<file path="config.mk">
export PLATFORM = asap7
export DESIGN_NAME = apb_master_arb
export DESIGN_NICKNAME = d
export VERILOG_FILES = /design/src/rtl/apb_pkg.sv /design/src/rtl/apb_rr_arbiter.sv /design/src/rtl/apb_master_arb.sv
export SDC_FILE = /design/constraint.sdc
export NUM_CORES = 1
export LEC_CHECK = 0
export BUFFER_PORTS_ARGS = -buffer_cell BUFx2_ASAP7_75t_R
export CAP_MARGIN = 5
export CORE_ASPECT_RATIO = 0.5
export CORE_MARGIN = 0.75
export CORE_UTILIZATION = 50
export CORNER = TC
export DETAILED_ROUTE_END_ITERATION = 7
export MAX_ROUTING_LAYER = M5
export PLACE_DENSITY = 0.79
export SLEW_MARGIN = 20
export SYNTH_ARGS = -nofsm -noshare
export SYNTH_HDL_FRONTEND = slang
export SYNTH_SLANG_ARGS = --single-unit
</file>
<file path="constraint.sdc">
# times in ps, capacitances in fF
create_clock -name PCLK -period 680 [get_ports PCLK]
set_input_delay 68 -clock PCLK [delete_from_list [all_inputs] [get_ports PCLK]]
set_output_delay 68 -clock PCLK [all_outputs]
set_load 3 [all_outputs]
</file>
<file path="src/rtl/apb_pkg.sv">
// Shared types and constants for the APB master arbiter.
package apb_pkg;

    // Transfer sequencing states of the APB master.
    typedef enum logic [1:0] {
        IDLE   = 2'd0,
        SETUP  = 2'd1,
        ACCESS = 2'd2
    } apb_state_e;

    // PPROT bit meanings (AMBA APB4).
    localparam logic [2:0] PPROT_PRIVILEGED  = 3'b001;
    localparam logic [2:0] PPROT_NONSECURE   = 3'b010;
    localparam logic [2:0] PPROT_INSTRUCTION = 3'b100;

    // Default number of ACCESS cycles tolerated without PREADY.
    localparam int DEFAULT_TIMEOUT = 255;

endpackage

</file>
<file path="src/rtl/apb_rr_arbiter.sv">
// Round-robin arbiter: grants the first requester above the last winner,
// wrapping around, and remembers the winner when the caller commits it.
module apb_rr_arbiter #(
    parameter int MASTERS = 4
) (
    input  logic                         PCLK,
    input  logic                         PRESET,
    input  logic [MASTERS-1:0]           req,
    input  logic                         update,
    output logic [MASTERS-1:0]           grant,
    output logic [$clog2(MASTERS)-1:0]   grant_idx
);

    localparam int IDX_W = $clog2(MASTERS);

    logic [IDX_W-1:0] last_q;
    logic [IDX_W-1:0] last_d;
    logic             found;
    int               cand;

    // Search upward from last winner + 1 for the first active request.
    always_comb begin
        grant     = '0;
        grant_idx = '0;
        found     = 1'b0;
        cand      = 0;
        for (int i = 1; i <= MASTERS; i++) begin
            cand = int'(last_q) + i;
            if (cand >= MASTERS) begin
                cand = cand - MASTERS;
            end
            if (!found && req[cand]) begin
                found       = 1'b1;
                grant[cand] = 1'b1;
                grant_idx   = IDX_W'(cand);
            end
        end
        last_d = update ? grant_idx : last_q;
    end

    // Last-grant pointer; reset to the top index so requester 0 leads.
    always_ff @(posedge PCLK) begin
        if (PRESET) begin
            last_q <= IDX_W'(MASTERS - 1);
        end else begin
            last_q <= last_d;
        end
    end

endmodule

</file>
<file path="src/rtl/apb_master_arb.sv">
// APB4 master shared by several requesters through round-robin arbitration,
// with a watchdog that terminates ACCESS phases stalled by a hung slave.
module apb_master_arb
    import apb_pkg::*;
#(
    parameter int PADDR_SIZE = 8,
    parameter int PDATA_SIZE = 8,
    parameter int MASTERS    = 4,
    parameter int TIMEOUT    = DEFAULT_TIMEOUT
) (
    input  logic                                 PCLK,
    input  logic                                 PRESET,
    input  logic [MASTERS-1:0]                   REQ,
    input  logic [MASTERS-1:0][PADDR_SIZE-1:0]   REQ_ADDR,
    input  logic [MASTERS-1:0]                   REQ_WRITE,
    input  logic [MASTERS-1:0][PDATA_SIZE-1:0]   REQ_WDATA,
    input  logic [MASTERS-1:0][PDATA_SIZE/8-1:0] REQ_STRB,
    input  logic [MASTERS-1:0][2:0]              REQ_PROT,
    output logic [MASTERS-1:0]                   ACK,
    output logic [PDATA_SIZE-1:0]                RSP_RDATA,
    output logic                                 RSP_ERR,
    output logic                                 BUSY,
    output logic                                 PSEL,
    output logic                                 PENABLE,
    output logic [PADDR_SIZE-1:0]                PADDR,
    output logic                                 PWRITE,
    output logic [PDATA_SIZE-1:0]                PWDATA,
    output logic [PDATA_SIZE/8-1:0]              PSTRB,
    output logic [2:0]                           PPROT,
    input  logic [PDATA_SIZE-1:0]                PRDATA,
    input  logic                                 PREADY,
    input  logic                                 PSLVERR
);

    localparam int STRB_W = PDATA_SIZE / 8;
    localparam int IDX_W  = $clog2(MASTERS);
    localparam int WD_W   = (TIMEOUT < 2) ? 1 : $clog2(TIMEOUT + 1);

    apb_state_e               state_q, state_d;
    logic [MASTERS-1:0]       win_q, win_d;
    logic                     psel_q, psel_d;
    logic                     penable_q, penable_d;
    logic [PADDR_SIZE-1:0]    paddr_q, paddr_d;
    logic                     pwrite_q, pwrite_d;
    logic [PDATA_SIZE-1:0]    pwdata_q, pwdata_d;
    logic [STRB_W-1:0]        pstrb_q, pstrb_d;
    logic [2:0]               pprot_q, pprot_d;
    logic [MASTERS-1:0]       ack_q, ack_d;
    logic [PDATA_SIZE-1:0]    rdata_q, rdata_d;
    logic                     err_q, err_d;
    logic                     busy_q, busy_d;
    logic [WD_W-1:0]          wd_q, wd_d;

    logic [MASTERS-1:0]       grant;
    logic [IDX_W-1:0]         grant_idx;
    logic                     arb_update;
    logic                     wd_expired;

    apb_rr_arbiter #(
        .MASTERS (MASTERS)
    ) u_arb (
        .PCLK      (PCLK),
        .PRESET    (PRESET),
        .req       (REQ),
        .update    (arb_update),
        .grant     (grant),
        .grant_idx (grant_idx)
    );

    // Watchdog fires on the TIMEOUT-th ACCESS cycle without PREADY.
    assign wd_expired = (TIMEOUT > 0) && (int'(wd_q) == TIMEOUT - 1);

    // Next-state, field latching and response generation.
    always_comb begin
        state_d    = state_q;
        win_d      = win_q;
        psel_d     = psel_q;
        penable_d  = penable_q;
        paddr_d    = paddr_q;
        pwrite_d   = pwrite_q;
        pwdata_d   = pwdata_q;
        pstrb_d    = pstrb_q;
        pprot_d    = pprot_q;
        wd_d       = wd_q;
        ack_d      = '0;
        rdata_d    = '0;
        err_d      = 1'b0;
        arb_update = 1'b0;

        case (state_q)
            IDLE: begin
                if (|REQ) begin
                    arb_update = 1'b1;
                    win_d      = grant;
                    paddr_d    = REQ_ADDR[grant_idx];
                    pwrite_d   = REQ_WRITE[grant_idx];
                    pwdata_d   = REQ_WDATA[grant_idx];
                    pstrb_d    = REQ_WRITE[grant_idx] ? REQ_STRB[grant_idx] : '0;
                    pprot_d    = REQ_PROT[grant_idx];
                    psel_d     = 1'b1;
                    penable_d  = 1'b0;
                    state_d    = SETUP;
                end
            end
            SETUP: begin
                penable_d = 1'b1;
                wd_d      = '0;
                state_d   = ACCESS;
            end
            ACCESS: begin
                if (PREADY) begin
                    ack_d     = win_q;
                    rdata_d   = pwrite_q ? '0 : PRDATA;
                    err_d     = PSLVERR;
                    psel_d    = 1'b0;
                    penable_d = 1'b0;
                    wd_d      = '0;
                    state_d   = IDLE;
                end else if (wd_expired) begin
                    // Abandon the stalled transfer and report it as an error.
                    ack_d     = win_q;
                    err_d     = 1'b1;
                    psel_d    = 1'b0;
                    penable_d = 1'b0;
                    wd_d      = '0;
                    state_d   = IDLE;
                end else begin
                    wd_d = wd_q + WD_W'(1);
                end
            end
            default: begin
                psel_d    = 1'b0;
                penable_d = 1'b0;
                wd_d      = '0;
                state_d   = IDLE;
            end
        endcase

        busy_d = (state_d != IDLE);
    end

    // State, latched APB fields and response registers.
    always_ff @(posedge PCLK) begin
        if (PRESET) begin
            state_q   <= IDLE;
            win_q     <= '0;
            psel_q    <= 1'b0;
            penable_q <= 1'b0;
            paddr_q   <= '0;
            pwrite_q  <= 1'b0;
            pwdata_q  <= '0;
            pstrb_q   <= '0;
            pprot_q   <= '0;
            ack_q     <= '0;
            rdata_q   <= '0;
            err_q     <= 1'b0;
            busy_q    <= 1'b0;
            wd_q      <= '0;
        end else begin
            state_q   <= state_d;
            win_q     <= win_d;
            psel_q    <= psel_d;
            penable_q <= penable_d;
            paddr_q   <= paddr_d;
            pwrite_q  <= pwrite_d;
            pwdata_q  <= pwdata_d;
            pstrb_q   <= pstrb_d;
            pprot_q   <= pprot_d;
            ack_q     <= ack_d;
            rdata_q   <= rdata_d;
            err_q     <= err_d;
            busy_q    <= busy_d;
            wd_q      <= wd_d;
        end
    end

    assign ACK       = ack_q;
    assign RSP_RDATA = rdata_q;
    assign RSP_ERR   = err_q;
    assign BUSY      = busy_q;
    assign PSEL      = psel_q;
    assign PENABLE   = penable_q;
    assign PADDR     = paddr_q;
    assign PWRITE    = pwrite_q;
    assign PWDATA    = pwdata_q;
    assign PSTRB     = pstrb_q;
    assign PPROT     = pprot_q;

endmodule

</file>
[Word-level counts from Yosys, hierarchy flattened]
Cells that the tools add are included.
Word-level totals
  register bits: 53
  bits of input ports: 100
  output and inout bits: 37
  word-level logic and storage cells: 131
Operators by class
  $add $sub $neg: 9
  order comparisons: 13
  eq/ne operators: 5
  multiplexer cells: 65
  bitwise logic cells: 6
  reductions and logical operators: 18
Operator list (count)
  $ge A32 B1 Y1 const B: 4
  $ge A32 B4 Y1 const B: 4
  $lt A32 B4 Y1 const B: 4
  $mux W32: 4
  $sub A32 B4 Y32 const B: 4
  $bmux W8 S2: 2
  $mux W8: 4
  $mux W1: 26
  $mux W4: 6
  $pmux W8 S2: 1
  $mux W2: 7
  $bmux W1 S2: 6
  $or A4 B4 Y4: 3
  $add A8 B1 Y8 const B: 1
  $demux W1 S2: 4
  $eq A8 B2 Y1 const B: 1
  $reduce_or A4 Y1: 2
  $logic_and A1 B1 Y1: 7
  $add A2 B2 Y3 const B: 2
  $bmux W3 S2: 1
  $pmux W1 S3: 2
  $pmux W2 S3: 1
  $add A2 B3 Y4 const B: 1
  $reduce_and A2 Y1: 2
  other kinds (13): 17

[Depth between registers and ports, before layout]
Gate-level depths: netlist of the first run.
  depth after elaboration: 19
  depth in mapped cells: 8
  gate-level depth less buffers: 6

[Hierarchy]
From an unflattened synthesis of the first run, not the netlist that was laid out.
Second synthesis, totals
  cells, all modules: 428
  area, all modules: 47.939 sq um
By module, submodules not included
  apb_master_arb: instances 1, cells each 380, area each 43.026 sq um, sequential area each 14.872 sq um
  apb_rr_arbiter: instances 1, cells each 48, area each 4.913 sq um, sequential area each 0.583 sq um

[Worst setup path after synthesis of the first run]
No wires, ideal clock.
  kind: input-to-reg
  from: input port REQ[1]
  to: register paddr_q[2] (netlist: PADDR[2])
  setup time: 18.0 ps
  arrival: 272.6 ps
  required time: 662.0 ps
  path slack: 389.3 ps
  stages on the path: 8
  buffers on the path: 2
  cells stage by stage: BUFx2 > INVx1 > AO21x1 > OAI21x1 > BUFx2 > AO221x1 > OA21x2 > OA21x2
On the way
  cells in the longest elaborated chain, start to end: 15
  elaborated cells between the ends (all ways): 29
  those cells by class: mux: 21; reduce/logical: 8
Ends and longest elaborated chain
  start: declaration: line apb_master_arb.sv:13  | input logic [MASTERS-1:0] REQ,
  $bmux W1 S2: line apb_rr_arbiter.sv:32  | if (!found && req[cand]) begin
  $mux W1 (not written as such) (2 in a row): line apb_rr_arbiter.sv:32
  $mux W1: line apb_rr_arbiter.sv:32
  $logic_not A1 Y1: line apb_rr_arbiter.sv:32
  $logic_and A1 B1 Y1: line apb_rr_arbiter.sv:32
  $mux W1: line apb_rr_arbiter.sv:32
  $logic_not A1 Y1: line apb_rr_arbiter.sv:32
  $logic_and A1 B1 Y1: line apb_rr_arbiter.sv:32
  $mux W1: line apb_rr_arbiter.sv:32
  $logic_not A1 Y1: line apb_rr_arbiter.sv:32
  $logic_and A1 B1 Y1: line apb_rr_arbiter.sv:32
  $mux W2: line apb_rr_arbiter.sv:32
  $bmux W8 S2: line apb_master_arb.sv:95  | paddr_d = REQ_ADDR[grant_idx];
  $mux W8 (not written as such): line apb_master_arb.sv:95
  end signal: assignment: line apb_master_arb.sv:164  | paddr_q <= paddr_d;
  end: declaration: line apb_master_arb.sv:43  | logic [PADDR_SIZE-1:0] paddr_q, paddr_d;
Several ways; a longest one is shown, not always the timed one. The select of a mux whose other input is x is not followed.
A chain may end at the register's enable or synchronous reset.

[Final worst setup path of the first run]
  from: register u_arb.last_q[1]
  to: register pwdata_q[7] (netlist: PWDATA[7])
On the way
  cells in the longest elaborated chain, start to end: 18
  elaborated cells between the ends (all ways): 43
  those cells by class: add/sub: 8; order compare: 4; mux: 25; reduce/logical: 6
Ends and longest elaborated chain
  start: declaration: line apb_rr_arbiter.sv:16  | logic [IDX_W-1:0] last_q;
  start signal: assignment: line apb_rr_arbiter.sv:44  | last_q <= IDX_W'(MASTERS - 1);
  start signal: assignment: line apb_rr_arbiter.sv:46  | last_q <= last_d;
  $add A2 B1 Y3: line apb_rr_arbiter.sv:28  | cand = int'(last_q) + i;
  $sub A32 B4 Y32 or $ge A32 B4 Y1 (tied branches): line apb_rr_arbiter.sv:30, apb_rr_arbiter.sv:29
  $mux W32: line apb_rr_arbiter.sv:29  | if (cand >= MASTERS) begin
  $bmux W1 S2: line apb_rr_arbiter.sv:32
  $mux W1 (not written as such) (2 in a row): line apb_rr_arbiter.sv:32
  $mux W1: line apb_rr_arbiter.sv:32
  $logic_not A1 Y1: line apb_rr_arbiter.sv:32
  $logic_and A1 B1 Y1: line apb_rr_arbiter.sv:32
  $mux W1: line apb_rr_arbiter.sv:32
  $logic_not A1 Y1: line apb_rr_arbiter.sv:32
  $logic_and A1 B1 Y1: line apb_rr_arbiter.sv:32
  $mux W1: line apb_rr_arbiter.sv:32
  $logic_not A1 Y1: line apb_rr_arbiter.sv:32
  $logic_and A1 B1 Y1: line apb_rr_arbiter.sv:32
  $mux W2 *: line apb_rr_arbiter.sv:32
  $bmux W8 S2 *: line apb_master_arb.sv:97  | pwdata_d = REQ_WDATA[grant_idx];
  $mux W8 (not written as such) *: line apb_master_arb.sv:97
  end signal: assignment: line apb_master_arb.sv:166  | pwdata_q <= pwdata_d;
  end: declaration: line apb_master_arb.sv:45  | logic [PDATA_SIZE-1:0] pwdata_q, pwdata_d;
Mark *: on every way between the ends. The rest lies on a longest branch, timed or not. The select of a mux whose other input is x is not followed.

==> flow_summary.json, run 1 <==
{
  "setup_violations": 0,
  "cts_max_level": 2,
  "wl_per_cell_um": 2.00,
  "clock-sinks": 53,
  "synth_top_area_cell": "DFFHQNx1",
  "globalRouteOverflowTotal": 0,
  "layout.nets": 610,
  "drt_iter0_drc": 142,
  "drc_errors": 0,
  "seq_area_frac_synth_pct": 32.1,
  "clock_latency_ps": 60,
  "clock_power_share_pct": 17.5,
  "gp_congestion": 0.661,
  "fp-row-count": 25,
  "async_flop_share_pct": 0,
  "core_um2": 93.3,
  "netlist_area_um2": 48.1,
  "initial_utilization_pct": 51.6,
  "fin_crit_ps": 407,
  "relSlewSlack_pct": 30.5,
  "wl_m2_um": 448,
  "drtPass1Iterations": 4,
  "die-height_um": 8.44,
  "grt_max_degree": 43,
  "ys.flop_type": "DFFHQNx1",
  "fin_tns_setup_ps": 0,
  "drtAntennaViolNets": 0,
  "switching_share_pct": 33.2,
  "viasPerCell": 7.52,
  "dr_wl_m3_um": 454,
  "synthCells": 400,
  "p_switching_uw": 88.7,
  "outcome": "complete, no violations",
  "port_buffers": 136,
  "yosys_warnings": 1,
  "grt_pass1_vias": 3916,
  "grt_use_total_pct": 13.8,
  "synth_area_leaders": "DFFHQNx1 (32%), OA21x2 (14%), OA211x2 (10%)",
  "fill_cells": 533,
  "ios": 137,
  "cts_made_buffers": 5,
  "multi_input_area_um2": 27.4,
  "power_uw": 268,
  "area_delta_synth_final_pct": 20.2,
  "cp-start-kind": "flop",
  "cts_setup_buffers": 0,
  "drive_gt1_share_pct": 55.4,
  "die_area_um2": 130,
  "root_buffer": "BUFx4",
  "power_frac_seq_pct": 41.3,
  "fin_crit_sh_pct": 59.8,
  "power_density_nw_per_um2": 4620,
  "wl_m4_um": 144,
  "grt_pass1_wl_um": 1750,
  "fmax_ghz": 2.46,
  "avgSynthCellArea_um2": 0.120,
  "fin_worst_skew_ps": 3.38,
  "cts_tree": "built",
  "slew_violations": 0,
  "die_x_um": 15.4,
  "critPathMaxFanout": 42,
  "netlist.area_leader.share_pct": 32.1,
  "synthDistinctLibCells": 29,
  "drv_cap": 0,
  "ff_latch_area_um2": 15.5,
  "ys_ff_latch": 53,
  "cp_data_required_time_ps": 727,
  "final_cell_count_no_fill": 561,
  "vias": 4217,
  "end_kind": "flop",
  "p_leak_nw": 49.9,
  "dp_hpwl_um": 820,
  "arrival_ps": 454,
  "min_path_type": "in2reg",
  "power.internal_uw": 179,
  "vdd_ir_drop_max_v": 0.00111,
  "path_clk_slew_ps": 30,
  "clock_path_buffers": 2,
  "combinationalPowerShare_pct": 41.2,
  "cts_resized": 0,
  "worstMarginPinSlew_ps": 222,
  "dp.cells": 553,
  "synth_nets": 500,
  "cts_hold_buf": 0,
  "num_antenna_cells": 0,
  "hold_violations": 0,
  "wl_um": 1120,
  "rsz0062_at_grt": "no",
  "setup.worst_path.class": "reg2reg"
}
## power by group through the flow
stage	clock network [mW]	registers, mW	logic, mW
after CTS	0.0475	0.111	0.110
after global routing	0.0497	0.111	0.115
final	0.0468	0.111	0.110
after floorplan	0	0.113	0.0895
after detailed placement	0	0.115	0.110
after global placement	0	0.115	0.108
## cell usage in the layout, fill, tap and decap left out, drive strengths merged, types with 3 or more instances in the layout
master,instances
OR3,10
NAND2,7
DFFHQN,53
BUF,146
OAI21,6
NOR2,11
OR4,6
AO21,34
AND2,20
OA211,42
OA22,3
OA21,64
AO221,22
OR2,4
INV,56
AOI21,8
AND3,6
## stage by stage
step                utilization [%]  hold slack, ps  setup slack [ps]  cell area [um2]
floorplan                         -            52.5               389             48.1
global placement               60.9            54.3               218             56.8
detailed placement             61.2            54.6               272             57.1
CTS                            62.0            18.7               280             57.9
global route                   62.0            17.9               253             57.9
finish                         62.0            19.1               273             57.9
## worst max-delay path, stage by stage (launching register included)
cell and delay [ps]:
DFFHQNx1 90, INVx1 44, AND3x1 27, BUFx3 41
OAI21x1 66, BUFx6f 39, AO221x1 30, OA21x2 23
OA21x2 21
## synthesized netlist by cell type (7+ instances only)
library cell / number
OA21x2: 64
INVx1: 54
DFFHQNx1: 53
OA211x2: 42
AO21x1: 34
BUFx2: 33
AO221x1: 22
AND2x2: 20
NOR2x1: 11
OR3x1: 10
AOI21x1: 8
NAND2x1: 7
## final timing paths
path | cells past startpoint | from | slack, ps | to
min reg2reg | 1 | win_q[2]$_SDFFE_PP0P_ | 54 | ACK[2]$_SDFF_PP0_
min | 2 | PREADY | 19 | RSP_ERR$_SDFF_PP0_
max | 8 | u_arb.last_q[1]$_SDFFE_PP1P_ | 273 | PWDATA[7]$_SDFFE_PP0P_
max reg2reg | 8 | u_arb.last_q[1]$_SDFFE_PP1P_ | 273 | PWDATA[7]$_SDFFE_PP0P_
## cell type report
type	count	share of cell area [%]
Sequential cell	53	26.7
Clock inverter	2	0.302
Inverter	54	4.08
Tap cell	50	2.52
Multi-Input combinational cell	256	47.4
Timing Repair Buffer	140	17.9
Clock buffer	6	1.01
## state kept, by name, indices dropped and copies added, names as in the netlist
register,count
PPROT,3
PSEL,1
PWDATA,8
win_q,4
PADDR,8
u_arb.last_q,2
state_q,2
RSP_RDATA,8
BUSY,1
PWRITE,1
wd_q,8
RSP_ERR,1
PENABLE,1
PSTRB,1
ACK,4
## metal layers
layer  vias to the layer above  part of all wire (%)  GRT usage, %
M1                        1654                     -             -
M2                        2111                    40          25.9
M5                           0                   6.3          4.71
M4                          96                    13          3.64
M7                           -                     0             -
M6                           0                     0             -
M3                         356                    41          17.8
## cell families after synthesis
group / after synthesis / synth area share (%)
compound gates: 188 / 44.0
simple gates: 68 / 13.0
flops: 53 / 32.1
buf+inv: 91 / 10.9
Power figures use the tool's default switching activity.
==> run 2: changes to the inputs <==
==> constraint.sdc (replaced) <==
# times in ps, capacitances in fF
create_clock -name PCLK -period 380 [get_ports PCLK]
set_input_delay 38 -clock PCLK [delete_from_list [all_inputs] [get_ports PCLK]]
set_output_delay 38 -clock PCLK [all_outputs]
set_load 3 [all_outputs]
==> run 2 against run 1 <==
Net effect: sequential share of layout area down 1.0 points; combinational power rose by 87%; clock power rose to 2.8 times the previous value; sequential cell count stayed put; critical path depth decreased by 1; cell area is 4.0% higher; critical path type unchanged; largest cell class unchanged; highest routed layer unchanged.
==> flow_summary.json, run 2 (synthesis gave the netlist of run 1 again) <==
{
  "outcome": "complete, no violations",
  "relSlewSlack_pct": 70.0,
  "hold_violations": 0,
  "power.internal_uw": 375,
  "crit_family": "compound AO/OA/AOI/OAI gates",
  "p_leak_nw": 53.1,
  "gp_congestion": 0.623,
  "holdWs_ps": 9.53,
  "grt_max_degree": 42,
  "post-route-util_pct": 64.5,
  "reg2reg_depth": 7,
  "ios": 137,
  "clock_latency_ps": 60,
  "setup.worst_path.class": "reg2reg",
  "place_area_um2": 58.0,
  "wl_m4_um": 127,
  "drive_gt1_share_pct": 57.0,
  "clock-sinks": 53,
  "globalRouteOverflowTotal": 0,
  "cts_made_buffers": 5,
  "final_common_cell": "BUFx2",
  "fin_ws_ps": 48.5,
  "dp.cells": 562,
  "clock_path_buffers": 2,
  "place_ws_ps": 61.0,
  "power_frac_seq_pct": 36.8,
  "cp-endpoint": "PWRITE$_SDFFE_PP0P_",
  "mostFrequentLayoutCells": "BUFx2 (147), OA21x2 (64), INVx1 (54), DFFHQNx1 (53), OA211x2 (42)",
  "fin_worst_skew_ps": 4.13,
  "fp-row-count": 25,
  "die_area_um2": 130,
  "arrival_ps": 389,
  "cts_max_level": 2,
  "vias": 4248,
  "cpMostUsedCell": "OA211x2",
  "cp_data_required_time_ps": 437,
  "ff_latch_area_um2": 15.5,
  "switching_share_pct": 29.9,
  "wl_per_cell_um": 1.95,
  "fill_cells": 529,
  "rr_endpoint": "PWRITE$_SDFFE_PP0P_",
  "core_um2": 93.3,
  "vdd_ir_drop_max_v": 0.00275,
  "cp.depth": 7,
  "end_kind": "flop",
  "area_delta_synth_final_pct": 25.1,
  "grt_pass1_wl_um": 1790,
  "slew_violations": 0,
  "final_cell_count_no_fill": 580,
  "cts_setup_buffers": 0,
  "path_clk_slew_ps": 31,
  "grt_pass1_vias": 4018,
  "multi_input_area_um2": 27.4,
  "fin_crit_sh_pct": 87.2,
  "fin_tns_setup_ps": 0,
  "layout.nets": 629,
  "regToRegSetupSlack_ps": 49,
  "p_switching_uw": 160,
  "top_layer_used": "M5",
  "initial_utilization_pct": 51.6,
  "power_uw": 535,
  "clock_power_share_pct": 24.8,
  "worstMarginPinSlew_ps": 96.0,
  "drtPass1Iterations": 4,
  "dr_wl_m3_um": 468,
  "drtAntennaViolNets": 0,
  "min_path_type": "in2reg",
  "critPathMaxFanout": 41,
  "setup_violations": 0,
  "drt_iter0_drc": 180,
  "dp_hpwl_um": 827,
  "cp-start-kind": "flop",
  "reg2reg_from": "u_arb.last_q[0]$_SDFFE_PP1P_",
  "cts_tree": "built",
  "grt_use_total_pct": 14.0,
  "rsz0062_at_grt": "no",
  "die_x_um": 15.4,
  "drv_cap": 0,
  "drc_errors": 0,
  "cts_resized": 0,
  "worstPathBufferInverterCount": 1,
  "worstPathCellList": "AND2x2, OA31x2, BUFx3, OA211x2, AO21x1, OA22x2, OA211x2",
  "final_area_um2": 60.2,
  "wl_m2_um": 464,
  "critical-path-slowest-cell": "DFFHQNx1",
  "viasPerCell": 7.32,
  "die-height_um": 8.44,
  "slowest_delay_ps": 76,
  "power_density_nw_per_um2": 8890,
  "cts_hold_buf": 10,
  "combinationalPowerShare_pct": 38.4,
  "fmax_ghz": 3.02,
  "wl_um": 1130,
  "num_antenna_cells": 0,
  "port_buffers": 136,
  "root_buffer": "BUFx4",
  "crit_start": "u_arb.last_q[0]$_SDFFE_PP1P_",
  "fin_crit_ps": 331
}
-- run 2: power by group through the flow --
| stage | Combinational (mW) | Clock [mW] | Sequential [mW] |
|---|---|---|---|
| floorplan | 0.160 | 0 | 0.202 |
| global placement | 0.200 | 0 | 0.204 |
| detailed placement | 0.203 | 0 | 0.204 |
| CTS | 0.205 | 0.134 | 0.197 |
| global route | 0.215 | 0.138 | 0.197 |
| finish | 0.206 | 0.133 | 0.197 |
-- run 2: layout make-up --
cell class              instances  area share [%]
clock buffers                   8            2.42
inverters                      54            3.92
repair buffers                159            20.0
multi-input cells             256            45.6
flip-flops and latches         53            25.7
well taps                      50            2.42
-- run 2: worst min-delay path by stage --
| stage | start | end | slack [ps] | depth (start not counted) |
|---|---|---|---|---|
| global route | PSLVERR | RSP_ERR$_SDFF_PP0_ | 7 | 4 |
| floorplan | PREADY | RSP_ERR$_SDFF_PP0_ | 35 | 1 |
| finish | PSLVERR | RSP_ERR$_SDFF_PP0_ | 10 | 4 |
| CTS | PSLVERR | RSP_ERR$_SDFF_PP0_ | 10 | 4 |
| detailed placement | win_q[2]$_SDFFE_PP0P_ | ACK[2]$_SDFF_PP0_ | 54 | 1 |
| global placement | win_q[2]$_SDFFE_PP0P_ | ACK[2]$_SDFF_PP0_ | 54 | 1 |
-- run 2: worst register-to-register path, stage delays in order (launching register included) --
cell	delay [ps]
DFFHQNx1	76
AND2x2	38
OA31x2	28
BUFx3	40
OA211x2	64
AO21x1	23
OA22x2	29
OA211x2	33
-- run 2: routing by layer --
layer	up-vias	track usage [%]
M7	-	-
M6	0	-
M5	0	4.61
M4	89	3.73
M3	312	19.0
M2	2155	25.7
M1	1692	-
==> run 3: changes to the inputs <==
--- a/config.mk
+++ b/config.mk
@@ -5,16 +5,19 @@
 export SDC_FILE = /design/constraint.sdc
 export NUM_CORES = 1
 export LEC_CHECK = 0
-export BUFFER_PORTS_ARGS = -buffer_cell BUFx2_ASAP7_75t_R
+export ABC_AREA = 1
 export CAP_MARGIN = 5
 export CORE_ASPECT_RATIO = 0.5
 export CORE_MARGIN = 0.75
 export CORE_UTILIZATION = 50
 export CORNER = TC
 export DETAILED_ROUTE_END_ITERATION = 7
+export DONT_BUFFER_PORTS = 1
 export MAX_ROUTING_LAYER = M5
-export PLACE_DENSITY = 0.79
+export PLACE_DENSITY = 0.67
 export SLEW_MARGIN = 20
 export SYNTH_ARGS = -nofsm -noshare
 export SYNTH_HDL_FRONTEND = slang
+export SYNTH_HIERARCHICAL = 1
+export SYNTH_MINIMUM_KEEP_SIZE = 0
 export SYNTH_SLANG_ARGS = --single-unit
==> run 3 against run 2 <==
Net effect: sequential share of layout area decreased by 1.2 points; die area up 7.0%; final cell count is 6.4% higher; critical path type unchanged; critical endpoint is now PWDATA[3]$_SDFFE_PP0P_; largest cell class unchanged.
==> flow_summary.json, run 3 <==
{
  "outcome": "complete, no violations",
  "arrival_ps": 419,
  "p_leak_nw": 55.3,
  "clock_path_buffers": 2,
  "ys.flop_type": "DFFHQNx1",
  "port_buffers": 0,
  "crit_family": "compound AO/OA/AOI/OAI gates",
  "core_um2": 101,
  "dp_hpwl_um": 826,
  "drtAntennaViolNets": 0,
  "yosys_warnings": 33,
  "yosys.area_share.simple_pct": 22.6,
  "synth_top_area_cell": "DFFHQNx1",
  "netlist_area_um2": 52.0,
  "async_flop_share_pct": 0,
  "path_clk_slew_ps": 30,
  "synth.most_common_cell": "OA21x2",
  "critPathMaxFanout": 7,
  "synth-adder-area-share_pct": 0,
  "cp-start-kind": "flop",
  "slowest_delay_ps": 64,
  "cts_max_level": 2,
  "initial_utilization_pct": 51.4,
  "grt_max_degree": 28,
  "rsz0062_at_grt": "yes",
  "final_common_cell": "OA21x2",
  "die-height_um": 8.71,
  "synth-compound-area-share_pct": 36.9,
  "fmax_ghz": 2.68,
  "hold_violations": 0,
  "cts_tree": "built",
  "worstMarginPinSlew_ps": 124,
  "power_density_nw_per_um2": 21200,
  "worstPathBufferInverterCount": 5,
  "grt_use_total_pct": 12.7,
  "synth_comb_area_leader": "compound AO/OA/AOI/OAI gates",
  "synth_nets": 554,
  "end_kind": "flop",
  "synthTopCellsByCount": "OA21x2 (93), INVx1 (68), DFFHQNx1 (53)",
  "die_area_um2": 139,
  "drv_cap": 0,
  "cpMostUsedCell": "BUFx6f",
  "drt_iter0_drc": 52,
  "place_ws_ps": -5.57,
  "die_x_um": 15.9,
  "root_buffer": "BUFx4",
  "cts_made_buffers": 5,
  "slew_violations": 0,
  "fin_worst_skew_ps": 4.45,
  "critical-path-slowest-cell": "DFFHQNx1",
  "globalRouteOverflowTotal": 0,
  "fin_ws_ps": 6.65,
  "synthCells": 454,
  "area_delta_synth_final_pct": 21.4,
  "clock_latency_ps": 60,
  "fin_tns_setup_ps": 0,
  "grt_pass1_vias": 3835,
  "setup_violations": 0,
  "min_path_type": "in2reg",
  "power_mw": 1.34,
  "synth_xor_area_share_pct": 0.617,
  "fp-row-count": 26,
  "fin_crit_sh_pct": 98.2,
  "layout.nets": 664,
  "ios": 137,
  "wl_um": 1130,
  "holdWs_ps": 0.756,
  "seq_area_frac_synth_pct": 29.7,
  "gp_congestion": 0.591,
  "vdd_ir_drop_max_v": 0.00943,
  "viasPerCell": 6.69,
  "vias": 4126,
  "drc_errors": 0,
  "fin_crit_ps": 373,
  "drive_gt1_share_pct": 46.7,
  "wl_per_cell_um": 1.83,
  "mostFrequentLayoutCells": "OA21x2 (93), BUFx2 (90), INVx1 (66), DFFHQNx1 (53), NOR2x1 (44)",
  "worstPathCellList": "BUFx6f, BUFx6f, NOR2x1, OAI21x1, NAND2x2, INVx2, NAND2x2, OAI21x1, AO21x2, INVx3, BUFx6f, OA21x2, OA21x2, NOR2x1, AOI21x1",
  "synth_area_leaders": "DFFHQNx1 (30%), OA21x2 (18%), NOR2x1 (7.9%)",
  "clock-sinks": 53,
  "drtPass1Iterations": 4,
  "relSlewSlack_pct": 61.3,
  "ys_ff_latch": 53,
  "netlist.area_leader.share_pct": 29.7,
  "synthDistinctLibCells": 27,
  "cp_data_required_time_ps": 426,
  "setup.worst_path.class": "reg2reg",
  "avgSynthCellArea_um2": 0.115,
  "grt_pass1_wl_um": 1750,
  "num_antenna_cells": 0
}
## run 3: kinds of logic (layout without fill, tap and decap cells)
| group | Yosys count | count (layout) |
|---|---|---|
| DFF | 53 | 53 |
| xor gates and xnor gates | 2 | 2 |
| and+or+nand+nor | 121 | 121 |
| AOI/OAI and AO/OA | 182 | 182 |
| buffers and inverters | 96 | 207 |
## run 3: worst reg2reg max path, stage delays in order, from the launching register on
cell	delay, ps
DFFHQNx1	64
BUFx6f	28
BUFx6f	22
NOR2x1	14
OAI21x1	14
NAND2x2	18
INVx2	14
NAND2x2	20
OAI21x1	16
AO21x2	36
INVx3	19
BUFx6f	23
OA21x2	23
OA21x2	22
NOR2x1	13
AOI21x1	14
## run 3: cell type report
class / instances / area [um2]
tap: 52 / 1.52
sequential: 53 / 15.5
multi-input combinational: 305 / 31.5
clock inverter: 1 / 0.0729
timing repair buffer: 126 / 10.6
clock buffer: 7 / 0.700
fill: 565 / 38.1
inverter: 73 / 3.37
## run 3: per-layer routing
| metal | global-route usage [%] | wire length (um) | vias to the layer above | part of all wire [%] |
|---|---|---|---|---|
| M4 | 4.06 | 138 | 49 | 12 |
| M3 | 17.0 | 471 | 272 | 42 |
| M6 | - | 0 | 0 | 0 |
| M5 | 1.89 | 27 | 0 | 2.4 |
| M7 | - | 0 | - | 0 |
| M1 | - | - | 1691 | - |
| M2 | 25.0 | 492 | 2114 | 44 |
## run 3: worst paths after layout
check | start | to | slack, ps | cells past startpoint
worst max-delay path | u_arb/last_q[0]$_SDFFE_PP1P_ | PWDATA[3]$_SDFFE_PP0P_ | 7 | 15
worst min register to register | win_q[3]$_SDFFE_PP0P_ | ACK[3]$_SDFF_PP0_ | 60 | 2
worst max register to register | u_arb/last_q[0]$_SDFFE_PP1P_ | PWDATA[3]$_SDFFE_PP0P_ | 7 | 15
worst min-delay path | REQ_STRB[1] | PSTRB$_SDFFE_PP0P_ | 0.8 | 4
## run 3: metrics by stage
| step | util, % | area, um2 | instances |
|---|---|---|---|
| 6_report | 62.4 | 63.1 | 617 |
| 5_1_grt | 62.4 | 63.1 | 617 |
| 4_1_cts | 60.4 | 61.1 | 600 |
| 3_5_place_dp | 53.7 | 54.3 | 510 |
| 3_3_place_gp | 53.7 | 54.3 | 510 |
| 2_1_floorplan | - | 52.1 | 454 |
## run 3: power breakdown
| part | leakage [nW] | switching [mW] | internal [mW] |
|---|---|---|---|
| sequential | 11.9 | 0.0231 | 0.232 |
| combinational | 42.5 | 0.492 | 0.504 |
| clock | 0.878 | 0.0529 | 0.0325 |
## run 3: timing repair
action	in CTS	in global routing
gates resized for setup	5	16
endpoints found under the hold margin	43	7
hold buffers	82	7
pin swaps	0	8
setup endpoints to repair	15	21
gates cloned	0	3
setup buffers	0	7
